`src/rtl/piso_tx_pkg.sv`:
```
// Shared definitions for the serial shift-register chain blocks.
package piso_tx_pkg;

    localparam int DEFAULT_WIDTH = 8;

    typedef enum logic {
        IDLE  = 1'b0,
        SHIFT = 1'b1
    } state_t;

endpackage

```
`src/rtl/piso_tx_bit_counter.sv`:
```
// Modulo-WIDTH bit counter with synchronous clear, enable and terminal-count flag.
module bit_counter
    import piso_tx_pkg::*;
#(
    parameter int WIDTH = DEFAULT_WIDTH
) (
    input  logic clk,
    input  logic clr,
    input  logic en,
    output logic tc
);

    localparam int CW = $clog2(WIDTH);

    logic [CW-1:0] cnt_q;
    logic [CW-1:0] cnt_d;

    assign tc = (cnt_q == CW'(WIDTH - 1));

    always_comb begin
        cnt_d = cnt_q;
        if (clr) begin
            cnt_d = '0;
        end else if (en) begin
            cnt_d = tc ? '0 : cnt_q + 1'b1;
        end
    end

    always_ff @(posedge clk) begin
        cnt_q <= cnt_d;
    end

endmodule

```
`src/rtl/piso_tx.sv`:
```
// Parallel-in serial-out transmitter: valid/ready word in, one registered bit per clock out.
module piso_tx
    import piso_tx_pkg::*;
#(
    parameter int WIDTH     = DEFAULT_WIDTH,
    parameter bit LSB_FIRST = 1'b1
) (
    input  logic             clk,
    input  logic             rst,
    input  logic [WIDTH-1:0] din,
    input  logic             load,
    output logic             ready,
    output logic             out,
    output logic             out_valid,
    output logic             last
);

    state_t           state_q, state_d;
    logic [WIDTH-1:0] shift_q, shift_d;
    logic             out_q, out_d;
    logic             out_valid_q, out_valid_d;
    logic             last_q, last_d;
    logic             tc;
    logic             accept;
    logic             cur_bit;

    assign ready   = (state_q == IDLE) || ((state_q == SHIFT) && tc);
    assign accept  = load && ready;
    assign cur_bit = LSB_FIRST ? shift_q[0] : shift_q[WIDTH-1];

    bit_counter #(
        .WIDTH(WIDTH)
    ) u_bit_counter (
        .clk(clk),
        .clr(rst || accept),
        .en (state_q == SHIFT),
        .tc (tc)
    );

    always_comb begin
        state_d = state_q;
        shift_d = shift_q;
        if (accept) begin
            state_d = SHIFT;
            shift_d = din;
        end else if (state_q == SHIFT) begin
            shift_d = LSB_FIRST ? (shift_q >> 1) : (shift_q << 1);
            if (tc) begin
                state_d = IDLE;
            end
        end
        // Outputs lag state/count by one cycle so the line is driven from flops.
        out_d       = (state_q == SHIFT) && cur_bit;
        out_valid_d = (state_q == SHIFT);
        last_d      = (state_q == SHIFT) && tc;
    end

    always_ff @(posedge clk) begin
        if (rst) begin
            state_q     <= IDLE;
            out_q       <= 1'b0;
            out_valid_q <= 1'b0;
            last_q      <= 1'b0;
        end else begin
            state_q     <= state_d;
            out_q       <= out_d;
            out_valid_q <= out_valid_d;
            last_q      <= last_d;
        end
    end

    always_ff @(posedge clk) begin
        shift_q <= shift_d;
    end

    assign out       = out_q;
    assign out_valid = out_valid_q;
    assign last      = last_q;

endmodule
```
`config.mk`:
```
export PLATFORM = asap7
export DESIGN_NAME = piso_tx
export DESIGN_NICKNAME = d
export VERILOG_FILES = /design/src/rtl/piso_tx_pkg.sv /design/src/rtl/piso_tx_bit_counter.sv /design/src/rtl/piso_tx.sv
export SDC_FILE = /design/constraint.sdc
export NUM_CORES = 1
export LEC_CHECK = 0
export ABC_AREA = 0
export BUFFER_PORTS_ARGS = -buffer_cell BUFx2_ASAP7_75t_R
export CAP_MARGIN = 5
export CELL_PAD_IN_SITES_DETAIL_PLACEMENT = 0
export CELL_PAD_IN_SITES_GLOBAL_PLACEMENT = 1
export CORE_UTILIZATION = 41
export CORNER = BC
export DETAILED_ROUTE_END_ITERATION = 12
export PLACE_DENSITY_LB_ADDON = 0.1
export SYNTH_ARGS = -nofsm -noshare
export SYNTH_HDL_FRONTEND = slang
export SYNTH_SLANG_ARGS = --single-unit
```
`constraint.sdc`:
```
# times in ps, capacitances in fF
create_clock -name clk -period 172 [get_ports clk]
set_input_delay 25.8 -clock clk [delete_from_list [all_inputs] [get_ports clk]]
set_output_delay 25.8 -clock clk [all_outputs]
set_load 0.5 [all_outputs]
```
Yosys cells after proc, flatten, opt, wreduce, memory -nomap -nowiden
Index checks and enable logic that the tools add are counted.
Storage, ports and cells
  flip-flop bits (word level): 15
  input port bits: 11
  output and inout bits: 4
  logic and storage cells: 21
Operators by class
  add/subtract/negate cells: 1
  eq/ne operators: 1
  muxes and demuxes: 6
  bitwise operators: 1
  reduce and logical (&&, ||, !) cells: 6
Operator list (count)
  8-bit two-way mux: 2
  3-bit by 1-bit adder with 3-bit output (second input constant): 1
  3-bit equality test (second input constant): 1
  1-bit logical AND: 3
  1-bit two-way mux: 3
  3-bit two-way mux: 1
  1-bit logical OR: 2
  2-bit nonzero test: 1
  1-bit inverter: 1

Logic depth before layout (Yosys ltp)
Gate-level depths: netlist (run 1).
  depth in word-level cells: 5
  depth in mapped cells: 4
  mapped depth without buffers: 3

Hierarchy
A second synthesis (run 1) with hierarchy kept.
Unflattened totals
  cells, all modules: 84
  area, all modules: 10.410 µm²
Modules (own cells, without submodules)
  piso_tx: instances 1, cells an instance 68, area an instance 8.340 µm², seq. area each 3.499 µm²
  bit_counter: instances 1, cells an instance 16, area an instance 2.070 µm², seq. area each 0.875 µm²

Least setup slack after synthesis (run 1)
Ideal clock, no wire load.
  path kind: reg2reg
  from: register u_bit_counter.cnt_q[0]
  to: register shift_q[0]
  setup time: 10.1 ps
  data arrival time: 133.6 ps
  data required time: 161.9 ps
  slack: 28.4 ps
  stages on the path, launching flop included: 5
  path buffers: 1
  clock period less this slack: 143.6 ps
  cells stage by stage: DFFHQNx1 NOR3x2 OA21x2 BUFx6f AO222x2
On the way
  cells in the longest elaborated chain, start to end: 5
  elaborated cells on any way between the ends: 6
  those cells by class: eq/ne (1); mux (1); reduce/logical (4)
Ends and longest elaborated chain
  start, declared: line piso_tx_bit_counter.sv:15  | logic [CW-1:0] cnt_q;
  start signal, assigned: line piso_tx_bit_counter.sv:30  | cnt_q <= cnt_d;
  3-bit equality test (*): line piso_tx_bit_counter.sv:18  | assign tc = (cnt_q == CW'(WIDTH - 1));
  1-bit logical AND (*): line piso_tx.sv:27  | assign ready = (state_q == IDLE) || ((state_q == SHIFT) && tc);
  1-bit logical OR (*): line piso_tx.sv:27
  1-bit logical AND (*): line piso_tx.sv:28  | assign accept = load && ready;
  8-bit two-way mux / 2-bit nonzero test (equally long branches)
  end signal, assigned: line piso_tx.sv:73  | shift_q <= shift_d;
  end, declared: line piso_tx.sv:19  | logic [WIDTH-1:0] shift_q, shift_d;
Every way passes the cells marked *; elsewhere a longest branch is shown, timed or not.
A chain may end at the register's enable or synchronous reset.

Worst setup path in the final report (run 1)
  from: register u_bit_counter.cnt_q[0]
  to: output port ready
On the way
  cells in the longest elaborated chain, start to end: 3
Ends and longest elaborated chain
  3-bit equality test: line piso_tx_bit_counter.sv:18
  1-bit logical AND: line piso_tx.sv:27
  1-bit logical OR: line piso_tx.sv:27
  end, declared: line piso_tx.sv:12  | output logic ready,
No other way between the ends.

==> results of run 1 <==
-- path summary, 6_finish.rpt --
path / start / endpoint / slack, ps
min reg2reg: shift_q[0] / out / 43
min: din[7] / shift_q[7] / 3
max reg2reg: u_bit_counter.cnt_q[0] / shift_q[1] / 39
max: u_bit_counter.cnt_q[0] / ready / 7
-- kinds of logic after synthesis --
group	after synthesis	synth area share, %
simple gates	12	15.3
xor+xnor	1	1.81
flops	15	49.3
buf+inv	18	10.9
compound gates	14	22.7
-- synthesized netlist by cell type --
master    count
AO32x1        1
NOR3x1        1
OR3x1         4
OR2x4         1
DFFHQNx1     15
NAND2x1       2
BUFx3         1
XNOR2x2       1
AO222x2       7
BUFx2         1
INVx1        15
BUFx6f        1
AND2x2        1
NOR2x1        1
OA21x2        2
NOR3x2        1
AOI21x1       4
OR2x2         1
-- cell type report --
type | count | area, µm² | share of cell area, %
Multi-Input combinational cell | 27 | 3.53 | 32.1
Sequential cell | 15 | 4.42 | 40.1
Inverter | 15 | 0.656 | 5.96
Clock buffer | 4 | 0.452 | 4.11
Tap cell | 32 | 0.933 | 8.48
Timing Repair Buffer | 14 | 1.02 | 9.27
-- state kept, by name, indices dropped and copies added (netlist names) --
register             flops
shift_q                  8
u_bit_counter.cnt_q      3
last                     1
out                      1
out_valid                1
out_valid_d              1
-- per-layer routing --
layer	vias to the layer above	GRT usage, %	part of all wire [%]
M7	-	0	0
M1	233	-	-
M2	270	10.0	45
M3	25	5.87	38
M6	0	0	0
M5	0	2.58	7.0
M4	9	2.23	8.6
-- per-stage QoR --
step	std cells	total power, µW	worst slack (ps)	hold WS, ps	cell area, µm²
after floorplan	60	192	28.4	28.4	8.86
after global placement	103	199	28.1	40.5	10.5
after detailed placement	103	200	27.2	40.6	10.5
after CTS	107	304	0.651	3.01	11.0
after global routing	107	310	0.760	1.73	11.0
final	107	302	7.04	3.27	11.0
-- report_power, final --
group	leakage, µW	internal (µW)	switching (µW)
sequential	0.00253	147	6.87
clock	0.000359	62.7	44.6
combinational	0.00292	22.2	18.5
total	0.00581	232	70.0
==> flow_metrics.tcl, run 1 <==
set metrics [dict create \
    status "finished, final reports clean" \
    required_ps 146 \
    setup_viol 0 \
    path_class "reg2out" \
    grt_pass1_wl_um 221 \
    hold_path_depth 2 \
    grt_pass1_vias 523 \
    syn_nets 71 \
    layout_common_cells "BUFx2, INVx1, DFFHQNx1" \
    first_pass_iters 2 \
    cellPowerDensity_mw_per_mm2 27400 \
    cp-start-kind "flop" \
    hold_buffers 0 \
    wl_um 128 \
    grt_max_degree 11 \
    crit_family "flip-flops" \
    cts_tree "done" \
    synth.avg_cell_area_um2 0.148 \
    worstSetupEndpointType "output pin" \
    wl_per_cell_um 1.20 \
    portBuffers 14 \
    critPathMaxFanout 5 \
    io_pins 15 \
    clkTransAtPathRegs_ps 22 \
    ys_seq_area_share_pct 49.3 \
    num_vias 537 \
    worst_ir_drop_vdd_v 0.00677 \
    synthTopCellsByArea "DFFHQNx1, AO222x2, INVx1" \
    drc 0 \
    p_leak_uw 0.00581 \
    grt_overflow 0 \
    worstMarginPinSlew_ps 56.9 \
    gp_congestion 0.474 \
    die-area_um2 44.2 \
    ys_types 18 \
    die_h_um 6.65 \
    start_util_pct 44.7 \
    fin_util_pct 55.5 \
    hpwl_um 96.8 \
    cts_resized 0 \
    cts_buffer_depth 2 \
    final.setup_skew_ps 2.91 \
    period_minus_slack_ps 165 \
    syn2layout_area_growth_pct 24.2 \
    finalNetCount 87 \
    dieWidth_um 6.65 \
    synth_top_area_share_pct 49.3 \
    cts.sinks 15 \
    hold_viol 0 \
    wl_m2_um 58 \
    drive_gt1_share_pct 46.7 \
    num_rows 16 \
    netlist_area_um2 8.87 \
    track_usage_pct 4.11 \
    m4WireLength_um 11 \
    yosysTopAreaCell "DFFHQNx1" \
    fp.coreArea_um2 19.8 \
    critical_path.cell_chain "NOR3x2, OR2x2, BUFx2" \
    worst-path-buf-inv 1 \
    cp_num_cells 3 \
    arrival_ps 139 \
    wl_m3_um 48 \
    slowest_delay_ps 54 \
    n_fill_cell 105 \
    htreeDepth 1 \
    yosys_warnings 1 \
    hold_class "in2reg" \
    cts_setup_buffers 0 \
    postSynthCellCount 60 \
    n_antenna_cell 0 \
    clkLatencyLatePin_ps 32 \
    cts_root_buf "BUFx2" \
    relSlewSlack_pct 82.2 \
    ant_nets 0 \
    cts_buffers 3 \
    rsz0062_at_grt "no" \
    ys_ff_latch 15 \
    setup_tns_ps 0 \
    initialDrtViolationCount 17 \
    final_common_cell "BUFx2" \
    reg2regPathDepth 3 \
    period_share_pct 95.9 \
    max_cap_violations 0 \
    max_freq_mhz 6060 \
    slew_viol_final 0 \
    viasPerCell 5.02 \
    crit_slowest_cell "DFFHQNx2" \
]
Power figures use the tool's default switching activity.
==> run 2, diff against run 1 <==
CORE_ASPECT_RATIO = 0.7   (was default)
SYNTH_HIERARCHICAL = 1   (was default)
SYNTH_MINIMUM_KEEP_SIZE = 0   (was default)
==> flow_metrics.tcl, run 2 <==
set metrics [dict create \
    synth_ff_type "DFFHQNx1" \
    slew_viol_final 0 \
    dieWidth_um 8.02 \
    num_rows 15 \
    ant_nets 0 \
    n_antenna_cell 0 \
    gp_congestion 0.468 \
    num_vias 739 \
    final_cell_count_no_fill 132 \
    cts_root_buf "BUFx2" \
    r2r-end "shift_q[6]" \
    stdcell_area_um2 12.5 \
    setup_tns_ps 0 \
    n_fill_cell 135 \
    largest_reg_flops 8 \
    cts_buffers 3 \
    place_area_um2 12.2 \
    worst_ir_drop_vdd_v 0.00321 \
    synthXorXnorAreaFrac_pct 1.54 \
    worstMarginPinSlew_ps 48.4 \
    clkLatencyLatePin_ps 31 \
    htreeDepth 1 \
    setup_viol 0 \
    die_h_um 6.22 \
    portBuffers 14 \
    grt_overflow 0 \
    finalNetCount 114 \
    p_leak_uw 0.00729 \
    hold_viol 0 \
    io_pins 15 \
    cts.sinks 15 \
    holdPathEnd "out_valid_d" \
    start_util_pct 42.9 \
    reg2reg_slack_ps 10 \
    synth_compound_area_share_pct 27.7 \
    async_reset_ff_share_pct 0 \
    critical_path.cell_chain "OR3x1, INVx1, OR2x2, BUFx2" \
    path_class "reg2out" \
    max_freq_mhz 6070 \
    synth_top_area_share_pct 42.0 \
    synthAdderAreaFrac_pct 0 \
    critPathMaxFanout 3 \
    arrival_ps 139 \
    period_minus_slack_ps 165 \
    layout_common_cells "BUFx2, INVx1, DFFHQNx1" \
    worstSetupEndpointType "output pin" \
    fp.coreArea_um2 24.3 \
    initialDrtViolationCount 3 \
    cellPowerDensity_mw_per_mm2 22600 \
    syn2layout_area_growth_pct 20.0 \
    drive_gt1_share_pct 43.1 \
    ys_types 19 \
    slowest_delay_ps 46 \
    wl_um 179 \
    netlist_area_um2 10.4 \
    first_pass_iters 2 \
    grt_max_degree 14 \
    cts_buffer_depth 2 \
    cts_tree "done" \
    track_usage_pct 4.99 \
    hpwl_um 132 \
    yosysTopAreaCell "DFFHQNx1" \
    synth.most_common_cell "INVx1" \
    viasPerCell 5.60 \
    syn_nets 95 \
    cts_setup_buffers 0 \
    multiInputGateArea_um2 4.78 \
    status "finished, final reports clean" \
    p_total_uw 282 \
    period_share_pct 95.8 \
    final.setup_skew_ps 1.63 \
    hold_path_depth 2 \
    reg2regPathDepth 6 \
    crit_slowest_cell "DFFHQNx1" \
    ys_seq_area_share_pct 42.0 \
    cts_resized 0 \
    synth-simple-area-share_pct 16.7 \
    hp-start "rst" \
    required_ps 146 \
    hold_buffers 0 \
    place_inst 128 \
    wl_per_cell_um 1.36 \
    setup_slack_ps 7.20 \
    die-area_um2 49.9 \
    largest_register "shift_q" \
    rsz0062_at_grt "no" \
    synth_common_cells "INVx1, DFFHQNx1, AND2x2, AO21x1" \
    drc 0 \
    ys_ff_latch 15 \
    hold_class "in2reg" \
    dp_slack_ps 9.58 \
    grt_pass1_vias 684 \
    final_common_cell "BUFx2" \
    seqCellArea_um2 4.39 \
    synth.avg_cell_area_um2 0.124 \
    relSlewSlack_pct 84.9 \
    r2r_start "u_bit_counter/cnt_q[2]" \
    synthTopCellsByArea "DFFHQNx1, AO32x1, AO21x2" \
    grt_pass1_wl_um 299 \
    clkTransAtPathRegs_ps 19 \
    postSynthCellCount 84 \
    yosys_warnings 33 \
    max_cap_violations 0 \
    cp-start-kind "flop" \
    synth_comb_area_leader "compound AO/OA/AOI/OAI gates" \
    largestRegisters "shift_q (8), u_bit_counter/cnt_q (3)" \
]
## run 2: cell types whose count changed in the layout (fill, tap and decap cells not counted), moves of 5 or more
| cell | change |
|---|---|
| AO21x1 | +9 |
| AND2x2 | +8 |
| AO21x2 | +8 |
| AO222x2 | -7 |
| AO32x1 | +7 |
| BUFx3 | +5 |
## run 2: layer usage
layer / vias up / GRT usage [%] / routed length [µm]
M2: 379 / 11.3 / 82
M4: 10 / 3.03 / 14
M3: 35 / 8.39 / 75
M6: 0 / 0 / 0
M5: 0 / 1.81 / 7
M1: 315 / - / -
M7: - / 0 / 0
## run 2: critical path, delay by kind of cell (launching register included)
family	cells	cell delay (ps)
flops	1	46
simple gates	2	40
buf+inv	2	22
## run 2: area by class of cell
type | count | area share (%)
clock buffers | 4 | 2.33
flip-flops and latches | 15 | 35.1
inverters | 16 | 5.60
repair buffers | 19 | 11.7
well taps | 30 | 7.00
multi-input cells | 48 | 38.3
## run 2: worst max path at each step
stage	from	endpoint	slack (ps)	cells after the start
4_1_cts	u_bit_counter/cnt_q[2]	ready	6	4
3_3_place_gp	u_bit_counter/cnt_q[2]	u_bit_counter/cnt_q[2]	10	7
6_report	u_bit_counter/cnt_q[2]	ready	7	4
3_5_place_dp	u_bit_counter/cnt_q[2]	u_bit_counter/cnt_q[2]	10	7
2_1_floorplan	u_bit_counter/cnt_q[1]	u_bit_counter/cnt_q[2]	-4	8
5_1_grt	u_bit_counter/cnt_q[2]	ready	3	4
## run 2: logic make-up after synthesis
group	Yosys count
XOR/XNOR	1
AO/OA/AOI/OAI	28
flip-flops	15
buffers and inverters	21
AND/OR/NAND/NOR	19
## run 2: through the flow
step           hold WS, ps  util (%)
2_1_floorplan         20.5         -
3_3_place_gp          37.5      50.3
3_5_place_dp          37.7      50.3
4_1_cts              0.834      51.5
5_1_grt               1.80      51.5
6_report              1.72      51.5
## run 2: report_power, final
part / leakage, µW / total [µW] / switching (µW) / internal, µW
registers: 0.00244 / 150 / 4.27 / 146
clock network: 0.000174 / 73.2 / 42.2 / 31.0
logic: 0.00467 / 58.2 / 26.3 / 31.9
total: 0.00729 / 282 / 72.8 / 209
==> run 3, diff against run 2 <==
ABC_AREA = 1   (was 0)
CORE_UTILIZATION = 43   (was 41)
==> flow_metrics.tcl, run 3 <==
set metrics [dict create \
    largestRegisters "shift_q (8), u_bit_counter/cnt_q (3)" \
    required_ps 146 \
    worstMarginPinSlew_ps 66.5 \
    dp_slack_ps 11.8 \
    final_common_cell "INVx1" \
    slew_viol_final 0 \
    cts_root_buf "BUFx2" \
    clkLatencyLatePin_ps 31 \
    layout_common_cells "INVx1, NOR2x1, BUFx2" \
    hold_path_depth 2 \
    seqCellArea_um2 4.37 \
    wl_m3_um 61 \
    num_rows 16 \
    critPathMaxFanout 4 \
    cts_tree "done" \
    synthTopCellsByArea "DFFHQNx1, NOR2x1, NAND3x1" \
    cts_resized 0 \
    worstSetupEndpointType "output pin" \
    ys_seq_area_share_pct 35.0 \
    p_leak_uw 0.00866 \
    final.setup_skew_ps 1.95 \
    cts_buffers 3 \
    wl_per_cell_um 0.980 \
    track_usage_pct 4.03 \
    grt_pass1_wl_um 271 \
    cts.sinks 15 \
    m4WireLength_um 14 \
    wl_um 149 \
    period_share_pct 96.7 \
    largest_register "shift_q" \
    reg2regPathDepth 7 \
    finalNetCount 132 \
    postSynthCellCount 101 \
    place_inst 148 \
    initialDrtViolationCount 5 \
    n_antenna_cell 0 \
    drc 0 \
    ant_nets 0 \
    yosys_warnings 33 \
    start_util_pct 45.3 \
    hold_class "in2reg" \
    setup_viol 0 \
    clkTransAtPathRegs_ps 19 \
    worst_ir_drop_vdd_v 0.00437 \
    relSlewSlack_pct 79.2 \
    synth_common_cells "INVx1, NOR2x1, DFFHQNx1" \
    netlist_area_um2 12.5 \
    max_freq_mhz 6010 \
    syn2layout_area_growth_pct 17.8 \
    cellPowerDensity_mw_per_mm2 20800 \
    largest_reg_flops 8 \
    dieWidth_um 8.44 \
    path_class "reg2out" \
    syn_nets 112 \
    final_cell_count_no_fill 152 \
    arrival_ps 141 \
    ys_ff_latch 15 \
    hold_buffers 0 \
    gp_congestion 0.465 \
    max_cap_violations 0 \
    synth_top_area_share_pct 35.0 \
    multiInputGateArea_um2 6.43 \
    cts_setup_buffers 0 \
    io_pins 15 \
    die_h_um 6.51 \
    first_pass_iters 2 \
    portBuffers 14 \
    cts_buffer_depth 2 \
    synth.most_common_cell "INVx1" \
    num_vias 685 \
    async_reset_ff_share_pct 0 \
    setup_slack_ps 5.64 \
    htreeDepth 1 \
    synth_ff_type "DFFHQNx1" \
    period_minus_slack_ps 166 \
    drive_gt1_share_pct 35.8 \
    grt_overflow 0 \
    ys_types 17 \
    cp-start-kind "flop" \
    yosysTopAreaCell "DFFHQNx1" \
    viasPerCell 4.51 \
    grt_pass1_vias 727 \
    n_fill_cell 165 \
    fp.coreArea_um2 27.5 \
    wl_m2_um 66 \
    grt_max_degree 14 \
    rsz0062_at_grt "yes" \
    hold_viol 0 \
    hpwl_um 126 \
    status "finished, final reports clean" \
    synth.avg_cell_area_um2 0.124 \
    die-area_um2 54.9 \
]
## run 3: final cells by class
type | instances | area share [%]
well taps | 32 | 6.35
multi-input cells | 57 | 43.8
inverters | 26 | 8.33
clock buffers | 4 | 1.98
flip-flops and latches | 15 | 29.8
repair buffers | 18 | 9.82
## run 3: layer usage
layer	vias up	track usage [%]	share of wire (%)
M5	0	1.63	4.7
M1	326	-	-
M6	0	0	0
M7	-	0	0
M4	12	2.80	9.4
M3	22	7.19	41
M2	325	8.39	44
## run 3: cell families after synthesis
kind of cell,Yosys count,synth area share (%)
buffers and inverters,29,13.9
AOI/OAI and AO/OA,6,5.02
and+or+nand+nor,51,46.0
DFF,15,35.0
## run 3: path summary, 6_finish.rpt
check / startpoint / endpoint / slack, ps
worst max-delay path: u_bit_counter/cnt_q[0] / ready / 6
worst max register to register: u_bit_counter/cnt_q[0] / shift_q[0] / 14
worst min register to register: shift_q[0] / out / 45
worst min-delay path: rst / out_valid / 2
## run 3: per-stage QoR
stage | total power, µW | utilization [%] | area (µm²) | hold slack (ps) | TNS, ps
global placement | 238 | 52.2 | 14.4 | 38.0 | 0
CTS | 308 | 53.3 | 14.7 | 1.69 | 0
detailed placement | 238 | 52.2 | 14.4 | 37.9 | 0
floorplan | 229 | - | 12.5 | 23.4 | -46.5
global route | 316 | 53.4 | 14.7 | 1.66 | -1.73
finish | 305 | 53.4 | 14.7 | 1.96 | 0
## run 3: power by group
group | internal [µW] | leakage, µW | total, µW | switching (µW)
sequential | 149 | 0.00239 | 159 | 10.0
combinational | 30.7 | 0.00610 | 73.5 | 42.9
clock | 31.0 | 0.000174 | 72.2 | 41.2
## run 3: worst max-delay path, cell delays in order (launching register included)
cell      delay, ps
DFFHQNx1         42
NOR2x1           12
NAND2x1          14
INVx2            11
NOR2x1           10
INVx1             7
BUFx3            12
